`config.mk`:
```
export PLATFORM = asap7
export DESIGN_NAME = uart_tx_framer
export DESIGN_NICKNAME = d
export VERILOG_FILES = /design/src/rtl/uart_pkg.sv /design/src/rtl/uart_bit_timer.sv /design/src/rtl/uart_tx_framer.sv
export SDC_FILE = /design/constraint.sdc
export NUM_CORES = 1
export LEC_CHECK = 0
export BUFFER_PORTS_ARGS = -buffer_cell BUFx2_ASAP7_75t_R
export CAP_MARGIN = 20
export CORE_ASPECT_RATIO = 1.5
export CORE_MARGIN = 1.2
export CORE_UTILIZATION = 56
export CORNER = TC
export DETAILED_ROUTE_END_ITERATION = 6
export GPL_TIMING_DRIVEN = 1
export HOLD_SLACK_MARGIN = 6.0
export PLACE_DENSITY = 0.88
export SETUP_SLACK_MARGIN = 40.0
export SLEW_MARGIN = 20
export SYNTH_ARGS = -nofsm -noshare
export SYNTH_HDL_FRONTEND = slang
export SYNTH_SLANG_ARGS = --single-unit
```
`constraint.sdc`:
```
# times in ps, capacitances in fF
create_clock -name clk -period 390 [get_ports clk]
set_clock_uncertainty 20 [all_clocks]
set_input_delay 58.5 -clock clk [delete_from_list [all_inputs] [get_ports clk]]
set_output_delay 58.5 -clock clk [all_outputs]
set_load 0.5 [all_outputs]
```
`src/rtl/uart_pkg.sv`:
```
// Shared definitions for the UART transmit path: FSM state encoding,
// parity-mode codes and a small helper to decode whether a parity bit is sent.
package uart_pkg;

    typedef enum logic [2:0] {
        IDLE,
        START,
        DATA,
        PARITY,
        STOP
    } state_t;

    localparam logic [1:0] PAR_NONE = 2'd0;
    localparam logic [1:0] PAR_EVEN = 2'd1;
    localparam logic [1:0] PAR_ODD  = 2'd2;

    // Mode 3 is reserved and behaves like PAR_NONE.
    function automatic logic has_parity(input logic [1:0] mode);
        return (mode == PAR_EVEN) || (mode == PAR_ODD);
    endfunction

endpackage

```
`src/rtl/uart_bit_timer.sv`:
```
// Bit-period timer: counts clk cycles while enabled and pulses bit_done on the
// last cycle of each serial bit, wrapping to zero at every bit boundary.
module uart_bit_timer #(
    parameter int CLKS_PER_BIT = 16
) (
    input  logic clk,
    input  logic rst_n,
    input  logic clear,
    input  logic enable,
    output logic bit_done
);

    localparam int               CNT_W = $clog2(CLKS_PER_BIT);
    localparam logic [CNT_W-1:0] LAST  = CNT_W'(CLKS_PER_BIT - 1);

    logic [CNT_W-1:0] cnt_q;
    logic [CNT_W-1:0] cnt_d;

    assign bit_done = enable && (cnt_q == LAST);

    // Next count: hold when idle, wrap on the final cycle of a bit.
    always_comb begin
        // NOTE: every output of a combinational block gets a default first so no latch is inferred.
        cnt_d = cnt_q;
        if (clear) begin
            cnt_d = '0;
        end else if (bit_done) begin
            cnt_d = '0;
        end else if (enable) begin
            cnt_d = cnt_q + CNT_W'(1);
        end
    end

    // Counter register with asynchronous reset.
    always_ff @(posedge clk or negedge rst_n) begin
        // NOTE: sequential state uses non-blocking assignments so all registers update together.
        if (!rst_n) begin
            cnt_q <= '0;
        end else begin
            cnt_q <= cnt_d;
        end
    end

endmodule

```
`src/rtl/uart_tx_framer.sv`:
```
// UART transmit framer: accepts one word per handshake and serialises it as
// start bit, LSB-first data, optional parity and one or two stop bits.
// tx and busy come straight from flops so the line never glitches.
module uart_tx_framer
    import uart_pkg::*;
#(
    parameter int DATA_BITS    = 8,
    parameter int CLKS_PER_BIT = 16
) (
    input  logic                 clk,
    input  logic                 rst_n,
    input  logic [DATA_BITS-1:0] s_data,
    input  logic                 s_valid,
    output logic                 s_ready,
    input  logic [1:0]           parity_mode,
    input  logic                 two_stop,
    output logic                 tx,
    output logic                 busy
);

    localparam int               IDX_W    = $clog2(DATA_BITS);
    localparam logic [IDX_W-1:0] LAST_IDX = IDX_W'(DATA_BITS - 1);

    state_t               state_q, state_d;
    logic [DATA_BITS-1:0] shift_q, shift_d;
    logic [IDX_W-1:0]     idx_q, idx_d;
    logic                 parity_q, parity_d;
    logic [1:0]           mode_q, mode_d;
    logic                 two_stop_q, two_stop_d;
    logic                 tx_q, tx_d;
    logic                 busy_q, busy_d;
    logic                 timer_clear;
    logic                 timer_en;
    logic                 bit_done;

    assign s_ready     = (state_q == IDLE);
    assign tx          = tx_q;
    assign busy        = busy_q;
    assign timer_clear = (state_q == IDLE);
    assign timer_en    = (state_q != IDLE);

    uart_bit_timer #(
        .CLKS_PER_BIT(CLKS_PER_BIT)
    ) u_bit_timer (
        .clk     (clk),
        .rst_n   (rst_n),
        .clear   (timer_clear),
        .enable  (timer_en),
        .bit_done(bit_done)
    );

    // Next-state logic; tx_d is the level of the bit being entered, so the
    // registered tx lines up with the state from its first cycle.
    always_comb begin
        state_d    = state_q;
        shift_d    = shift_q;
        idx_d      = idx_q;
        parity_d   = parity_q;
        mode_d     = mode_q;
        two_stop_d = two_stop_q;
        tx_d       = tx_q;
        busy_d     = busy_q;

        case (state_q)
            IDLE: begin
                if (s_valid) begin
                    state_d    = START;
                    shift_d    = s_data;
                    mode_d     = parity_mode;
                    two_stop_d = two_stop;
                    idx_d      = '0;
                    parity_d   = 1'b0;
                    tx_d       = 1'b0;
                    busy_d     = 1'b1;
                end
            end
            START: begin
                if (bit_done) begin
                    state_d = DATA;
                    tx_d    = shift_q[0];
                end
            end
            DATA: begin
                if (bit_done) begin
                    parity_d = parity_q ^ shift_q[0];
                    shift_d  = shift_q >> 1;
                    if (idx_q == LAST_IDX) begin
                        idx_d = '0;
                        if (has_parity(mode_q)) begin
                            state_d = PARITY;
                            tx_d    = parity_q ^ shift_q[0] ^ (mode_q == PAR_ODD);
                        end else begin
                            state_d = STOP;
                            tx_d    = 1'b1;
                        end
                    end else begin
                        idx_d = idx_q + IDX_W'(1);
                        tx_d  = shift_q[1];
                    end
                end
            end
            PARITY: begin
                if (bit_done) begin
                    state_d = STOP;
                    tx_d    = 1'b1;
                end
            end
            STOP: begin
                // idx_q doubles as the stop-bit counter once data is done.
                if (bit_done) begin
                    if (two_stop_q && (idx_q == '0)) begin
                        idx_d = IDX_W'(1);
                    end else begin
                        state_d = IDLE;
                        idx_d   = '0;
                        tx_d    = 1'b1;
                        busy_d  = 1'b0;
                    end
                end
            end
            default: begin
                state_d = IDLE;
            end
        endcase
    end

    // Frame registers; reset abandons any frame and parks the line high.
    always_ff @(posedge clk or negedge rst_n) begin
        if (!rst_n) begin
            state_q    <= IDLE;
            shift_q    <= '0;
            idx_q      <= '0;
            parity_q   <= 1'b0;
            mode_q     <= PAR_NONE;
            two_stop_q <= 1'b0;
            tx_q       <= 1'b1;
            busy_q     <= 1'b0;
        end else begin
            state_q    <= state_d;
            shift_q    <= shift_d;
            idx_q      <= idx_d;
            parity_q   <= parity_d;
            mode_q     <= mode_d;
            two_stop_q <= two_stop_d;
            tx_q       <= tx_d;
            busy_q     <= busy_d;
        end
    end

endmodule

```
; Word-level counts from Yosys, hierarchy flattened
; Cells that the tools add are included.
[word_totals]
ff_bits = 24
input_bits = 14
output_inout_bits = 3
wordCells = 81
[op_classes]
addsub = 2
n_eq_ne = 15
n_mux = 36
bitwise_logic = 2
n_reduce_logical = 17
[ops]
columns = operator, count
row1 = 3-bit two-way mux, 12
row2 = 8-bit two-way mux, 2
row3 = 8-bit one-hot mux with 2 select lines, 1
row4 = 3-bit one-hot mux with 5 select lines, 1
row5 = "2-bit != test, second input constant", 7
row6 = 7-bit AND reduction, 2
row7 = 1-bit two-way mux, 13
row8 = 4-bit two-way mux, 3
row9 = 3-bit one-hot mux with 3 select lines, 1
row10 = 3-bit nonzero test, 3
row11 = 4-bit AND reduction, 2
row12 = "3-bit by 2-bit equality test with 1-bit output, second input constant", 2
row13 = "3-bit equality test, second input constant", 2
row14 = 3-bit zero test, 2
row15 = 1-bit one-hot mux with 5 select lines, 1
row16 = 5-bit nonzero test, 1
row17 = "4-bit by 1-bit adder with 4-bit output, second input constant", 1
row18 = "4-bit equality test, second input constant", 1
row19 = 1-bit one-hot mux with 2 select lines, 2
row20 = 2-bit nonzero test, 2
row21 = "3-bit by 1-bit adder with 3-bit output, second input constant", 1
row22 = "3-bit by 1-bit equality test with 1-bit output, second input constant", 1
row23 = 3-bit AND reduction, 1
row24 = "2-bit by 1-bit equality test with 1-bit output, second input constant", 1
row25 = 5 further kinds, 7

; Logic depth before layout (Yosys ltp)
; Gate-level depths: netlist of the first run.
[depth]
ltp_word = 6
mapped_depth = 8

; Cells and area by module
; A second synthesis of the first run with hierarchy kept.
[unflattened]
cells_unflattened = 149
hier_area_um2 = 21.243
[modules_own_cells]
columns = mod, instances, cells_each, area_per_inst_um2, seq_area_each_um2
row1 = uart_tx_framer, 1, 128, 18.006, 7.582
row2 = uart_bit_timer, 1, 21, 3.237, 1.516

; Worst setup path after synthesis of the first run
; Ideal clock, no wire load.
[synth_timing]
path_kind = register to register
startpoint = register u_bit_timer.cnt_q[0]
endpoint = register state_q[0]
setup_time_ps = 18.5
arrival_time_ps = 261.4
required_time_ps = 351.5
slack_ps = 90.2
stages_incl_launch_ff = 7
n_path_buf = 1
synth_period_minus_slack_ps = 299.8
cell_sequence = DFFASRHQNx1 -> OR4x1 -> BUFx6f -> AO31x2 -> AOI211x1 -> AND5x1 -> OR3x2
[synth_via]
elab_chain_cells = 4
[synth_lines]
columns = element, line
row1 = from (decl), uart_bit_timer.sv:16  ; logic [CNT_W-1:0] cnt_q;
row2 = from (signal assigned), uart_bit_timer.sv:40  ; cnt_q <= cnt_d;
row3 = 4-bit equality test (*), uart_bit_timer.sv:19  ; assign bit_done = enable && (cnt_q == LAST);
row4 = 1-bit logical AND (*), uart_bit_timer.sv:19
row5 = 2-bit != test (no source line), n/a
row6 = 7-bit AND reduction (no source line) (*), n/a
row7 = to (signal assigned), uart_tx_framer.sv:139  ; state_q <= state_d;
row8 = to (decl), uart_tx_framer.sv:24  ; state_t state_q, state_d;
; Every way passes the cells marked *; elsewhere a longest branch is shown, timed or not.
; A chain may end at the register's enable or synchronous reset.

; Final worst setup path of the first run
; Same ends and word-level chain as after synthesis.

==> tab_implementation.tex, run 1 <==
\begin{tabular}{lr}
\hline
Metric & Value \\
\hline
\multicolumn{2}{l}{\textbf{STA}} \\
\quad Endpoints failing setup & 0 \\
\quad Smallest hold slack & between 10 and 15 ps \\
\quad Hold Vio Cnt, Final & 0 \\
\quad Max transition margin & 0.669 \\
\quad Setup slack of the critical path after layout & 56.3 ps \\
\quad Final worst path period share & 0.856 \\
\quad Final-layout setup total negative slack & 0 ps \\
\quad Min cycle time layout & 334 ps \\
\quad Slew Limit Fails & 0 \\
\quad Slew @ Worst Pin & 106 ps \\
\quad Setup repair after global routing missed its margin & no \\
\quad Achievable Freq & approximately 3000 MHz \\
\multicolumn{2}{l}{\textbf{Place}} \\
\quad Dpl cell area & 23.5 sq um \\
\quad Routability congestion estimate from global placement & $\sim$0.48 \\
\quad Worst slack, placed & 62.4 ps \\
\quad Post-DP HPWL & 277 um \\
\quad Number of placed instances, taps included & about 220 \\
\quad Port Buffer Count & 16 \\
\multicolumn{2}{l}{\textbf{Detailed routing}} \\
\quad Via density per instance & 5.97 \\
\quad DR DRC count & 0 \\
\quad Wire length the detailed router placed on M2 & 112 um \\
\quad Routed wire length on M4 & 29 um \\
\quad Total detailed-routing wirelength & about 350 um \\
\quad Initial DRC Count & 51 \\
\quad Topmost layer with routed signal wires & M5 \\
\quad Number of antenna-violating nets in the routed design & 0 \\
\quad Number of iterations in the first detailed-routing pass & 3 \\
\quad Avg WL per Cell & 1.52 um \\
\quad Vias post-DR & 1,374 \\
\quad Routed length on M3 & 200 um \\
\multicolumn{2}{l}{\textbf{Die}} \\
\quad Number of rows created at floorplan & 26 \\
\quad Vert. Die Dim & around 10 um \\
\quad Number of I/O pins & 17 \\
\quad Std-Cell Core Area & 34.1 sq um \\
\quad Initial Util & 0.600 \\
\quad Total die area & 72.0 sq um \\
\quad Horizontal die dimension & 7.34 um \\
\multicolumn{2}{l}{\textbf{Synthesis}} \\
\quad Average size of a mapped cell & 0.147 sq um \\
\quad Synthesized flop and latch total & 24 \\
\quad Cell taking the most area after synthesis & DFFASRHQNx1\_ASAP7\_75t\_R \\
\quad Post-synthesis sequential area ratio & 0.444 \\
\quad Synthesis Warnings & 1 \\
\quad Share of the synthesized area in the top cell type & 0.444 \\
\quad Post-synth ARST share & 1.00 \\
\quad Top area cells in the synthesized netlist & DFFASRHQNx1\_ASAP7\_75t\_R, NAND2x1\_ASAP7\_75t\_R, OA211x2\_ASAP7\_75t\_R, AOI21x1\_ASAP7\_75t\_R, OA21x2\_ASAP7\_75t\_R \\
\quad Post-Syn Area & 20.5 sq um \\
\quad Dominant register cell in the synthesized netlist & DFFASRHQNx1\_ASAP7\_75t\_R \\
\quad Gate Count Post-Synth & 139 \\
\quad Cell with the most instances after synthesis & DFFASRHQNx1\_ASAP7\_75t\_R \\
\quad Top cell types by occurrence after synthesis & DFFASRHQNx1\_ASAP7\_75t\_R, NAND2x1\_ASAP7\_75t\_R, INVx1\_ASAP7\_75t\_R, OA211x2\_ASAP7\_75t\_R \\
\quad Synth cell types & 30 \\
\multicolumn{2}{l}{\textbf{Run status}} \\
\quad Status & completed \\
\multicolumn{2}{l}{\textbf{Worst setup path}} \\
\quad Worst setup path category & reg2reg \\
\quad Peak fanout along the critical path & 9 \\
\quad Element type at the critical path start & register \\
\quad Arrival @ worst endpoint & between 300 and 400 ps \\
\quad Endpoint kind of the worst setup timing path & register \\
\quad CP required & 403 ps \\
\quad Depth of the worst register-to-register path & 5 \\
\multicolumn{2}{l}{\textbf{Clock tree}} \\
\quad TritonCTS Buffers & 3 \\
\quad CTS Root Buffer Type & BUFx2\_ASAP7\_75t\_R \\
\quad Register clock-pin slew on the reported worst setup and hold paths & about 38 ps \\
\quad Post-CTS setup buffer count & 0 \\
\quad Maximum clock path buffer count & 2 \\
\quad Depth of the CTS H-tree & 1 \\
\quad Clock tree from TritonCTS & built \\
\quad Sinks on Clock Net & 24 \\
\quad Clock latency at the later pin of the worst-skew pair & 48 ps \\
\multicolumn{2}{l}{\textbf{Finish}} \\
\quad Fin nets & 194 \\
\quad Fill count & 175 \\
\quad Number of antenna cells inserted & 0 \\
\quad Final core utilization & 0.702 \\
\quad Share of cells above drive strength 1 & 0.337 \\
\quad Multi-input gate area in the final layout & 10.1 sq um \\
\quad Post-route cell area & 24.0 sq um \\
\quad Register area & about 9.1 sq um \\
\quad Final non-filler cell total & 230 \\
\quad Growth of design area from synthesis to finish & 16.9\% \\
\multicolumn{2}{l}{\textbf{Global route}} \\
\quad Total track usage & 0.0641 \\
\quad Leftover overflow at the end of global routing & 0 \\
\quad Vias in the first global route & approximately 1,400 \\
\quad Largest net degree at the start of global routing & 25 \\
\quad Wire length of the first global-routing pass & just under 600 um \\
\multicolumn{2}{l}{\textbf{Hold path}} \\
\quad Type of the tightest min-delay check & in2async \\
\multicolumn{2}{l}{\textbf{Power}} \\
\quad Total power & 0.276 mW \\
\quad IR drop worst, VDD & 0.00359 V \\
\quad Areal power density over the cells & 11,500 mW/mm\^{}2 \\
\quad Static leakage & around 15 nW \\
\multicolumn{2}{l}{\textbf{Run}} \\
\quad Maxcap violations & 0 \\
\hline
\end{tabular}
-- cells by family (layout without fill, tap and decap cells) --
group / count (synthesis) / count (layout) / synth area share
xor gates and xnor gates: 3 / 3 / 0.0235
AOI/OAI and AO/OA: 43 / 43 / 0.239
other: 1 / 24 / 0.00214
buffers and inverters: 18 / 34 / 0.0605
DFF: 24 / 24 / 0.444
and+or+nand+nor: 50 / 50 / 0.231
-- state kept, by name (all words and copies together) (netlist names) --
| signal | cells |
|---|---|
| state_q | 3 |
| tx | 1 |
| two_stop_q | 1 |
| busy | 1 |
| idx_q | 3 |
| shift_q | 8 |
| mode_q | 2 |
| u_bit_timer.cnt_q | 4 |
| parity_q | 1 |
-- repair_timing --
item | CTS | global route
hold buffers | 2 | 1
resized for setup | 0 | 0
hold endpoints to repair | 24 | 1
-- routing by layer --
metal	GRT usage	up-vias
M4	0.0217	9
M1	-	533
M5	0.0165	0
M2	0.126	765
M7	0	-
M3	0.144	67
M6	0	0
-- worst paths after layout --
kind | startpoint | endpoint | slack (ps)
hold reg to reg | shift_q[4]$_DFFE_PN0P_ | shift_q[4]$_DFFE_PN0P_ | 35
max in group asynchronous | rst_n | tx$_DFFE_PN1P_ | 282
hold / removal | rst_n | u_bit_timer.cnt_q[0]$_DFF_PN0_ | 14
min in group clk | parity_mode[1] | mode_q[1]$_DFFE_PN0P_ | 18
setup / recovery | u_bit_timer.cnt_q[0]$_DFF_PN0_ | state_q[0]$_DFFE_PN0P_ | 56
setup reg to reg | u_bit_timer.cnt_q[0]$_DFF_PN0_ | state_q[0]$_DFFE_PN0P_ | 56
-- report_power, final --
group	switching, mW	internal, mW
clock network	0.0202	0.00808
registers	0.0301	0.0991
logic	0.0572	0.0615
total	0.107	0.169
-- area by class of cell --
class	count	share of cell area
Multi-Input combinational cell	96	0.422
Sequential cell	24	0.380
Tap cell	52	0.0633
Timing Repair Buffer	20	0.0615
Tie cell	24	0.0438
Inverter	11	0.0207
Clock buffer	3	0.00913
-- layout by cell type (no fill, tap or decap) --
master,instances
OAI21x1_ASAP7_75t_R,4
XOR2x2_ASAP7_75t_R,3
OR2x2_ASAP7_75t_R,4
AO21x1_ASAP7_75t_R,8
AO31x2_ASAP7_75t_R,1
AND3x1_ASAP7_75t_R,6
NAND3x2_ASAP7_75t_R,1
AOI21x1_ASAP7_75t_R,8
BUFx3_ASAP7_75t_R,1
OR3x1_ASAP7_75t_R,4
NOR2x1_ASAP7_75t_R,7
NAND2x2_ASAP7_75t_R,1
NAND2x1_ASAP7_75t_R,14
AOI211x1_ASAP7_75t_R,1
AO221x1_ASAP7_75t_R,1
INVx1_ASAP7_75t_R,10
OR3x2_ASAP7_75t_R,1
OR4x1_ASAP7_75t_R,3
AOI22x1_ASAP7_75t_R,1
DFFASRHQNx1_ASAP7_75t_R,24
AO32x1_ASAP7_75t_R,2
AND2x2_ASAP7_75t_R,8
OA211x2_ASAP7_75t_R,9
INVx2_ASAP7_75t_R,1
OA21x2_ASAP7_75t_R,8
BUFx2_ASAP7_75t_R,22
AND5x1_ASAP7_75t_R,1
TIEHIx1_ASAP7_75t_R,24
-- worst max-delay path: stages, from the launching register on --
cell and delay (ps):
DFFASRHQNx1_ASAP7_75t_R 83, OR4x1_ASAP7_75t_R 69, AO31x2_ASAP7_75t_R 35, AOI211x1_ASAP7_75t_R 40, AND5x1_ASAP7_75t_R 50, OR3x2_ASAP7_75t_R 19
No activity file was read; power rests on OpenSTA's default activity.
==> run 2: changes to the inputs <==
- CTS_BUF_LIST: default -> BUFx16f_ASAP7_75t_R
==> run 2 against run 1 <==
  * Global-route usage rose by 0.081 points
  * Non-clock buffer count fell by 3
  * Sequential power hardly changed
  * Routed wire length grew 1.4%
  * Cell area increased by 2.2%
  * Final cell count shrank 1.3%
  * Clock power increased to 2.8 times the previous value
  * Register-to-register slack better by 7 ps
  * Flip-flop and latch count unchanged
==> tab_implementation.tex, run 2 (synthesis gave the netlist of run 1 again) <==
\begin{tabular}{lr}
\hline
Metric & Value \\
\hline
\multicolumn{2}{l}{\textbf{Worst setup path}} \\
\quad Element type at the critical path start & register \\
\quad Startpoint of the most critical register-to-register path & state\_q[0]\$\_DFFE\_PN0P\_ \\
\quad Arrival @ worst endpoint & 324 ps \\
\quad CP required & 387 ps \\
\quad Depth of the worst register-to-register path & 5 \\
\quad Critical Path End & parity\_q\$\_DFFE\_PN0P\_ \\
\quad Peak fanout along the critical path & 19 \\
\quad Worst reg2reg path endpoint & parity\_q\$\_DFFE\_PN0P\_ \\
\quad R2R Setup Slk & roughly 63 ps \\
\quad Worst setup path category & reg2reg \\
\quad Endpoint kind of the worst setup timing path & register \\
\quad Worst Setup SP & state\_q[0]\$\_DFFE\_PN0P\_ \\
\multicolumn{2}{l}{\textbf{STA}} \\
\quad Final-layout setup total negative slack & 0 ps \\
\quad Min cycle time layout & 327 ps \\
\quad Slew Limit Fails & 0 \\
\quad Max transition margin & 0.669 \\
\quad Final worst path period share & 0.838 \\
\quad Achievable Freq & 3060 MHz \\
\quad Endpoints failing setup & 0 \\
\quad Hold Vio Cnt, Final & 0 \\
\quad Slew @ Worst Pin & 106 ps \\
\quad Setup repair after global routing missed its margin & no \\
\multicolumn{2}{l}{\textbf{Clock tree}} \\
\quad Clock latency at the later pin of the worst-skew pair & 37 ps \\
\quad Register clock-pin slew on the reported worst setup and hold paths & 11 ps \\
\quad Post-CTS setup buffer count & 0 \\
\quad TritonCTS Buffers & 3 \\
\quad Post-CTS resize count & 0 \\
\quad Depth of the CTS H-tree & 1 \\
\quad CTS Root Buffer Type & BUFx16f\_ASAP7\_75t\_R \\
\quad Maximum clock path buffer count & 2 \\
\quad Clock tree from TritonCTS & built \\
\quad Count of hold-fix buffers inserted at cts & 0 \\
\quad Sinks on Clock Net & 24 \\
\multicolumn{2}{l}{\textbf{Place}} \\
\quad Post-DP HPWL & 277 um \\
\quad Port Buffer Count & 16 \\
\quad Routability congestion estimate from global placement & 0.479 \\
\multicolumn{2}{l}{\textbf{Power}} \\
\quad Areal power density over the cells & 13,400 mW/mm\^{}2 \\
\quad Total power & $\sim$0.33 mW \\
\quad Static leakage & approximately 16 nW \\
\quad IR drop worst, VDD & 0.00549 V \\
\multicolumn{2}{l}{\textbf{Detailed routing}} \\
\quad Total detailed-routing wirelength & about 350 um \\
\quad Number of iterations in the first detailed-routing pass & 3 \\
\quad DR DRC count & 0 \\
\quad Number of antenna-violating nets in the routed design & 0 \\
\quad Via density per instance & 5.94 \\
\quad Avg WL per Cell & 1.56 um \\
\quad Initial DRC Count & 44 \\
\quad Vias post-DR & 1,348 \\
\multicolumn{2}{l}{\textbf{Die}} \\
\quad Initial Util & 0.600 \\
\quad Number of rows created at floorplan & 26 \\
\quad Number of I/O pins & 17 \\
\quad Total die area & 72.0 sq um \\
\quad Std-Cell Core Area & 34.1 sq um \\
\quad Horizontal die dimension & 7.34 um \\
\quad Vert. Die Dim & 9.81 um \\
\multicolumn{2}{l}{\textbf{Run}} \\
\quad Maxcap violations & 0 \\
\multicolumn{2}{l}{\textbf{Run status}} \\
\quad Status & completed \\
\multicolumn{2}{l}{\textbf{Finish}} \\
\quad Fin nets & between 150 and 200 \\
\quad Fill count & 173 \\
\quad Flip-flop count of the largest register, all copies and words added & 8 \\
\quad Share of cells above drive strength 1 & 0.326 \\
\quad Registers with the most flip-flops & shift\_q (8), u\_bit\_timer.cnt\_q (4) \\
\quad Number of antenna cells inserted & 0 \\
\quad Leading cell types in the layout, fill and taps excluded & DFFASRHQNx1\_ASAP7\_75t\_R, TIEHIx1\_ASAP7\_75t\_R, BUFx2\_ASAP7\_75t\_R \\
\quad Top reg by flops & shift\_q \\
\quad Growth of design area from synthesis to finish & 19.5\% \\
\multicolumn{2}{l}{\textbf{Global route}} \\
\quad Largest net degree at the start of global routing & 25 \\
\quad Wire length of the first global-routing pass & about 600 um \\
\quad M3 capacity usage during global routing & 0.148 \\
\quad Most Used Layer, Global Route & M3 \\
\quad Leftover overflow at the end of global routing & 0 \\
\quad GR Util M4 & 0.0253 \\
\quad M2 routing resource usage after global routing & 0.124 \\
\quad Vias in the first global route & between 1,000 and 1,500 \\
\quad Total track usage & 0.0649 \\
\multicolumn{2}{l}{\textbf{Hold path}} \\
\quad Type of the tightest min-delay check & in2async \\
\hline
\end{tabular}
==> run 2: cell count changes in the layout (fill, tap and decap cells not counted), sizes merged <==
cell	before	now
BUF	23	20
==> run 2: layer usage <==
metal / up-vias / wire, um
M3: 61 / 205
M7: - / 0
M5: 0 / 5
M1: 527 / -
M6: 0 / 0
M2: 751 / 112
M4: 9 / 30
==> run 2: power breakdown <==
part / internal (mW) / total [mW] / switching [mW]
Sequential: 0.100 / 0.131 / 0.0301
Combinational: 0.0612 / 0.119 / 0.0574
Clock: 0.0533 / 0.0782 / 0.0249
==> run 2: stage by stage <==
step	hold slack (ps)	setup WS (ps)	cell area, sq um	cells	utilization
6_report	18.1	63.1	24.5	227	0.718
5_1_grt	20.0	52.7	24.5	227	0.718
4_1_cts	20.0	65.3	24.5	227	0.718
3_5_place_dp	37.4	62.4	23.5	224	0.689
3_3_place_gp	37.4	66.0	23.5	224	0.689
2_1_floorplan	11.8	90.2	21.5	162	-
==> run 2: area by class of cell <==
cell class	instances	area (sq um)	area share
well taps	52	1.52	0.0619
multi-input cells	96	10.1	0.413
inverters	11	0.496	0.0203
tie cells	24	1.05	0.0429
repair buffers	17	1.25	0.0512
flip-flops and latches	24	9.10	0.372
clock buffers	3	0.962	0.0393
==> run 2: worst min path at each step <==
| stage | from | to | cells past startpoint |
|---|---|---|---|
| after floorplan | rst_n | tx$_DFFE_PN1P_ | 0 |
| after global placement | shift_q[3]$_DFFE_PN0P_ | shift_q[3]$_DFFE_PN0P_ | 1 |
| after detailed placement | shift_q[4]$_DFFE_PN0P_ | shift_q[4]$_DFFE_PN0P_ | 1 |
| after CTS | rst_n | u_bit_timer.cnt_q[3]$_DFF_PN0_ | 1 |
| after global routing | rst_n | u_bit_timer.cnt_q[0]$_DFF_PN0_ | 1 |
| final | rst_n | u_bit_timer.cnt_q[0]$_DFF_PN0_ | 1 |
==> run 2: worst max-delay path: stages (launching register included) <==
cell and delay (ps):
DFFASRHQNx1_ASAP7_75t_R 95, NAND2x1_ASAP7_75t_R 24, OR2x2_ASAP7_75t_R 55, OA21x2_ASAP7_75t_R 55, OR4x1_ASAP7_75t_R 47, OAI21x1_ASAP7_75t_R 10
==> run 3: changes to the inputs <==
- clock period: 390 -> 307 ps (I/O delays scaled with it)
==> run 3 against run 2 <==
  * Count of clock-buffer cells in the layout did not move
  * Clock power rose by 32%
  * Maximum frequency rose by 14%
  * Sequential power rose by 18%
  * Non-clock buffer count rose by 30
  * Cell area rose by 15%
  * Critical path type unchanged
  * Largest power group is now combinational logic
==> tab_implementation.tex, run 3 (synthesis gave the netlist of run 1 again) <==
\begin{tabular}{lr}
\hline
Metric & Value \\
\hline
\multicolumn{2}{l}{\textbf{Detailed routing}} \\
\quad Avg WL per Cell & 1.85 um \\
\quad DR DRC count & 0 \\
\quad Via density per instance & slightly above 6 \\
\quad Vias post-DR & 1,605 \\
\quad Initial DRC Count & 27 \\
\quad Number of antenna-violating nets in the routed design & 0 \\
\quad Total detailed-routing wirelength & between 400 and 500 um \\
\quad Number of iterations in the first detailed-routing pass & 2 \\
\multicolumn{2}{l}{\textbf{Finish}} \\
\quad Final core utilization & 0.823 \\
\quad Fin nets & 222 \\
\quad Share of cells above drive strength 1 & 0.440 \\
\quad Number of antenna cells inserted & 0 \\
\quad Top reg by flops & shift\_q \\
\quad Registers with the most flip-flops & shift\_q (8), u\_bit\_timer.cnt\_q (4) \\
\quad Leading cell types in the layout, fill and taps excluded & DFFASRHQNx1\_ASAP7\_75t\_R, TIEHIx1\_ASAP7\_75t\_R, BUFx3\_ASAP7\_75t\_R \\
\quad Flip-flop count of the largest register, all copies and words added & 8 \\
\quad Growth of design area from synthesis to finish & 37.0\% \\
\multicolumn{2}{l}{\textbf{Power}} \\
\quad Total power & 0.483 mW \\
\quad IR drop worst, VDD & 0.00875 V \\
\quad Static leakage & approximately 23 nW \\
\quad Areal power density over the cells & between 15,000 and 20,000 mW/mm\^{}2 \\
\multicolumn{2}{l}{\textbf{STA}} \\
\quad Smallest hold slack & 11.0 ps \\
\quad Min cycle time layout & 287 ps \\
\quad Final worst path period share & 0.936 \\
\quad Final-layout setup total negative slack & 0 ps \\
\quad Setup repair after global routing missed its margin & yes \\
\quad Hold Vio Cnt, Final & 0 \\
\quad Slew @ Worst Pin & 110 ps \\
\quad Max transition margin & 0.655 \\
\quad Setup slack of the critical path after layout & $\sim$20 ps \\
\quad Achievable Freq & approximately 3500 MHz \\
\quad Slew Limit Fails & 0 \\
\quad Endpoints failing setup & 0 \\
\multicolumn{2}{l}{\textbf{Place}} \\
\quad Port Buffer Count & 16 \\
\quad Worst slack, placed & 6.41 ps \\
\quad Routability congestion estimate from global placement & 0.503 \\
\quad Post-DP HPWL & 308 um \\
\multicolumn{2}{l}{\textbf{Clock tree}} \\
\quad Depth of the CTS H-tree & 1 \\
\quad CTS Root Buffer Type & BUFx16f\_ASAP7\_75t\_R \\
\quad Clock latency at the later pin of the worst-skew pair & 37 ps \\
\quad Clock tree from TritonCTS & built \\
\quad Register clock-pin slew on the reported worst setup and hold paths & 12 ps \\
\quad Maximum clock path buffer count & 2 \\
\quad Sinks on Clock Net & 24 \\
\quad TritonCTS Buffers & 3 \\
\multicolumn{2}{l}{\textbf{Worst setup path}} \\
\quad CP required & 307 ps \\
\quad Depth of the worst register-to-register path & 5 \\
\quad Worst setup path category & reg2reg \\
\quad Startpoint of the most critical register-to-register path & u\_bit\_timer.cnt\_q[3]\$\_DFF\_PN0\_ \\
\quad Peak fanout along the critical path & 6 \\
\quad Worst Setup SP & u\_bit\_timer.cnt\_q[3]\$\_DFF\_PN0\_ \\
\quad Endpoint kind of the worst setup timing path & register \\
\quad Arrival @ worst endpoint & 287 ps \\
\quad Element type at the critical path start & register \\
\multicolumn{2}{l}{\textbf{Die}} \\
\quad Initial Util & 0.600 \\
\quad Horizontal die dimension & 7.34 um \\
\quad Number of rows created at floorplan & 26 \\
\quad Number of I/O pins & 17 \\
\quad Vert. Die Dim & 9.81 um \\
\quad Std-Cell Core Area & 34.1 sq um \\
\quad Total die area & 72.0 sq um \\
\multicolumn{2}{l}{\textbf{Hold path}} \\
\quad Min-Delay Path Depth & 2 \\
\quad Type of the tightest min-delay check & in2reg \\
\quad Worst Min Path Start & parity\_mode[0] \\
\multicolumn{2}{l}{\textbf{Run status}} \\
\quad Status & completed \\
\multicolumn{2}{l}{\textbf{Global route}} \\
\quad Leftover overflow at the end of global routing & 0 \\
\quad Total track usage & 0.0775 \\
\quad Largest net degree at the start of global routing & 25 \\
\quad Wire length of the first global-routing pass & 700 um \\
\quad Vias in the first global route & 1,474 \\
\multicolumn{2}{l}{\textbf{Run}} \\
\quad Maxcap violations & 0 \\
\hline
\end{tabular}
run 3: cell types whose count changed in the layout (fill, tap and decap cells not counted), moves of 2 or more:
cell	previous run	this run
BUFx6f_ASAP7_75t_R	0	6
BUFx3_ASAP7_75t_R	1	22
AND2x2_ASAP7_75t_R	8	6
AND2x4_ASAP7_75t_R	0	2
run 3: path summary, 6_finish.rpt:
| check | end | slack, ps |
|---|---|---|
| worst max-delay path | state_q[0]$_DFFE_PN0P_ | 20 |
| worst min-delay path | mode_q[0]$_DFFE_PN0P_ | 11 |
| worst max register to register | state_q[0]$_DFFE_PN0P_ | 20 |
| worst min register to register | shift_q[3]$_DFFE_PN0P_ | 39 |
| max in group asynchronous | tx$_DFFE_PN1P_ | 196 |
| min in group asynchronous | u_bit_timer.cnt_q[0]$_DFF_PN0_ | 20 |
run 3: cell type report:
cell class                 instances  area (sq um)
multi-input combinational         97          10.5
sequential                        24          9.10
fill                             153          6.05
timing repair buffer              47          4.40
tap                               52          1.52
tie                               24          1.05
clock buffer                       3         0.962
inverter                          11         0.510
clock inverter                     1        0.0583
run 3: per-stage QoR:
stage / instance area (sq um) / instances
2_1_floorplan: 21.7 / 162
3_3_place_gp: 24.5 / 234
3_5_place_dp: 24.5 / 234
4_1_cts: 26.6 / 247
5_1_grt: 28.1 / 259
6_report: 28.1 / 259
run 3: what timing repair did:
action                                  4_1_cts  5_1_grt
hold buffers                                  0        1
endpoints found under the setup margin       17       17
endpoints found under the hold margin         0        1
pin swaps                                     6       11
setup buffers                                 9        9
cloned                                        0        2
resized for setup                             3        7
run 3: metal layers:
| layer | up-vias | part of all wire | track usage | routed length (um) |
|---|---|---|---|---|
| M1 | 591 | - | - | - |
| M2 | 887 | 0.29 | 0.149 | 140 |
| M3 | 121 | 0.60 | 0.184 | 289 |
| M4 | 6 | 0.092 | 0.0181 | 44 |
| M5 | 0 | 0.010 | 0.0171 | 5 |
| M6 | 0 | 0 | 0 | 0 |
| M7 | - | 0 | 0 | 0 |
run 3: where the power goes:
group	total (mW)	internal (mW)	leakage [nW]	switching (mW)
logic	0.226	0.120	17.6	0.106
registers	0.154	0.127	4.06	0.0263
clock network	0.103	0.0686	1.59	0.0343
run 3: critical path, stage by stage, from the launching register on:
cell and delay [ps]:
DFFASRHQNx1_ASAP7_75t_R 63, OR4x2_ASAP7_75t_R 56, AO31x2_ASAP7_75t_R 29, AOI211x1_ASAP7_75t_R 34, AND5x1_ASAP7_75t_R 49, OR3x2_ASAP7_75t_R 18
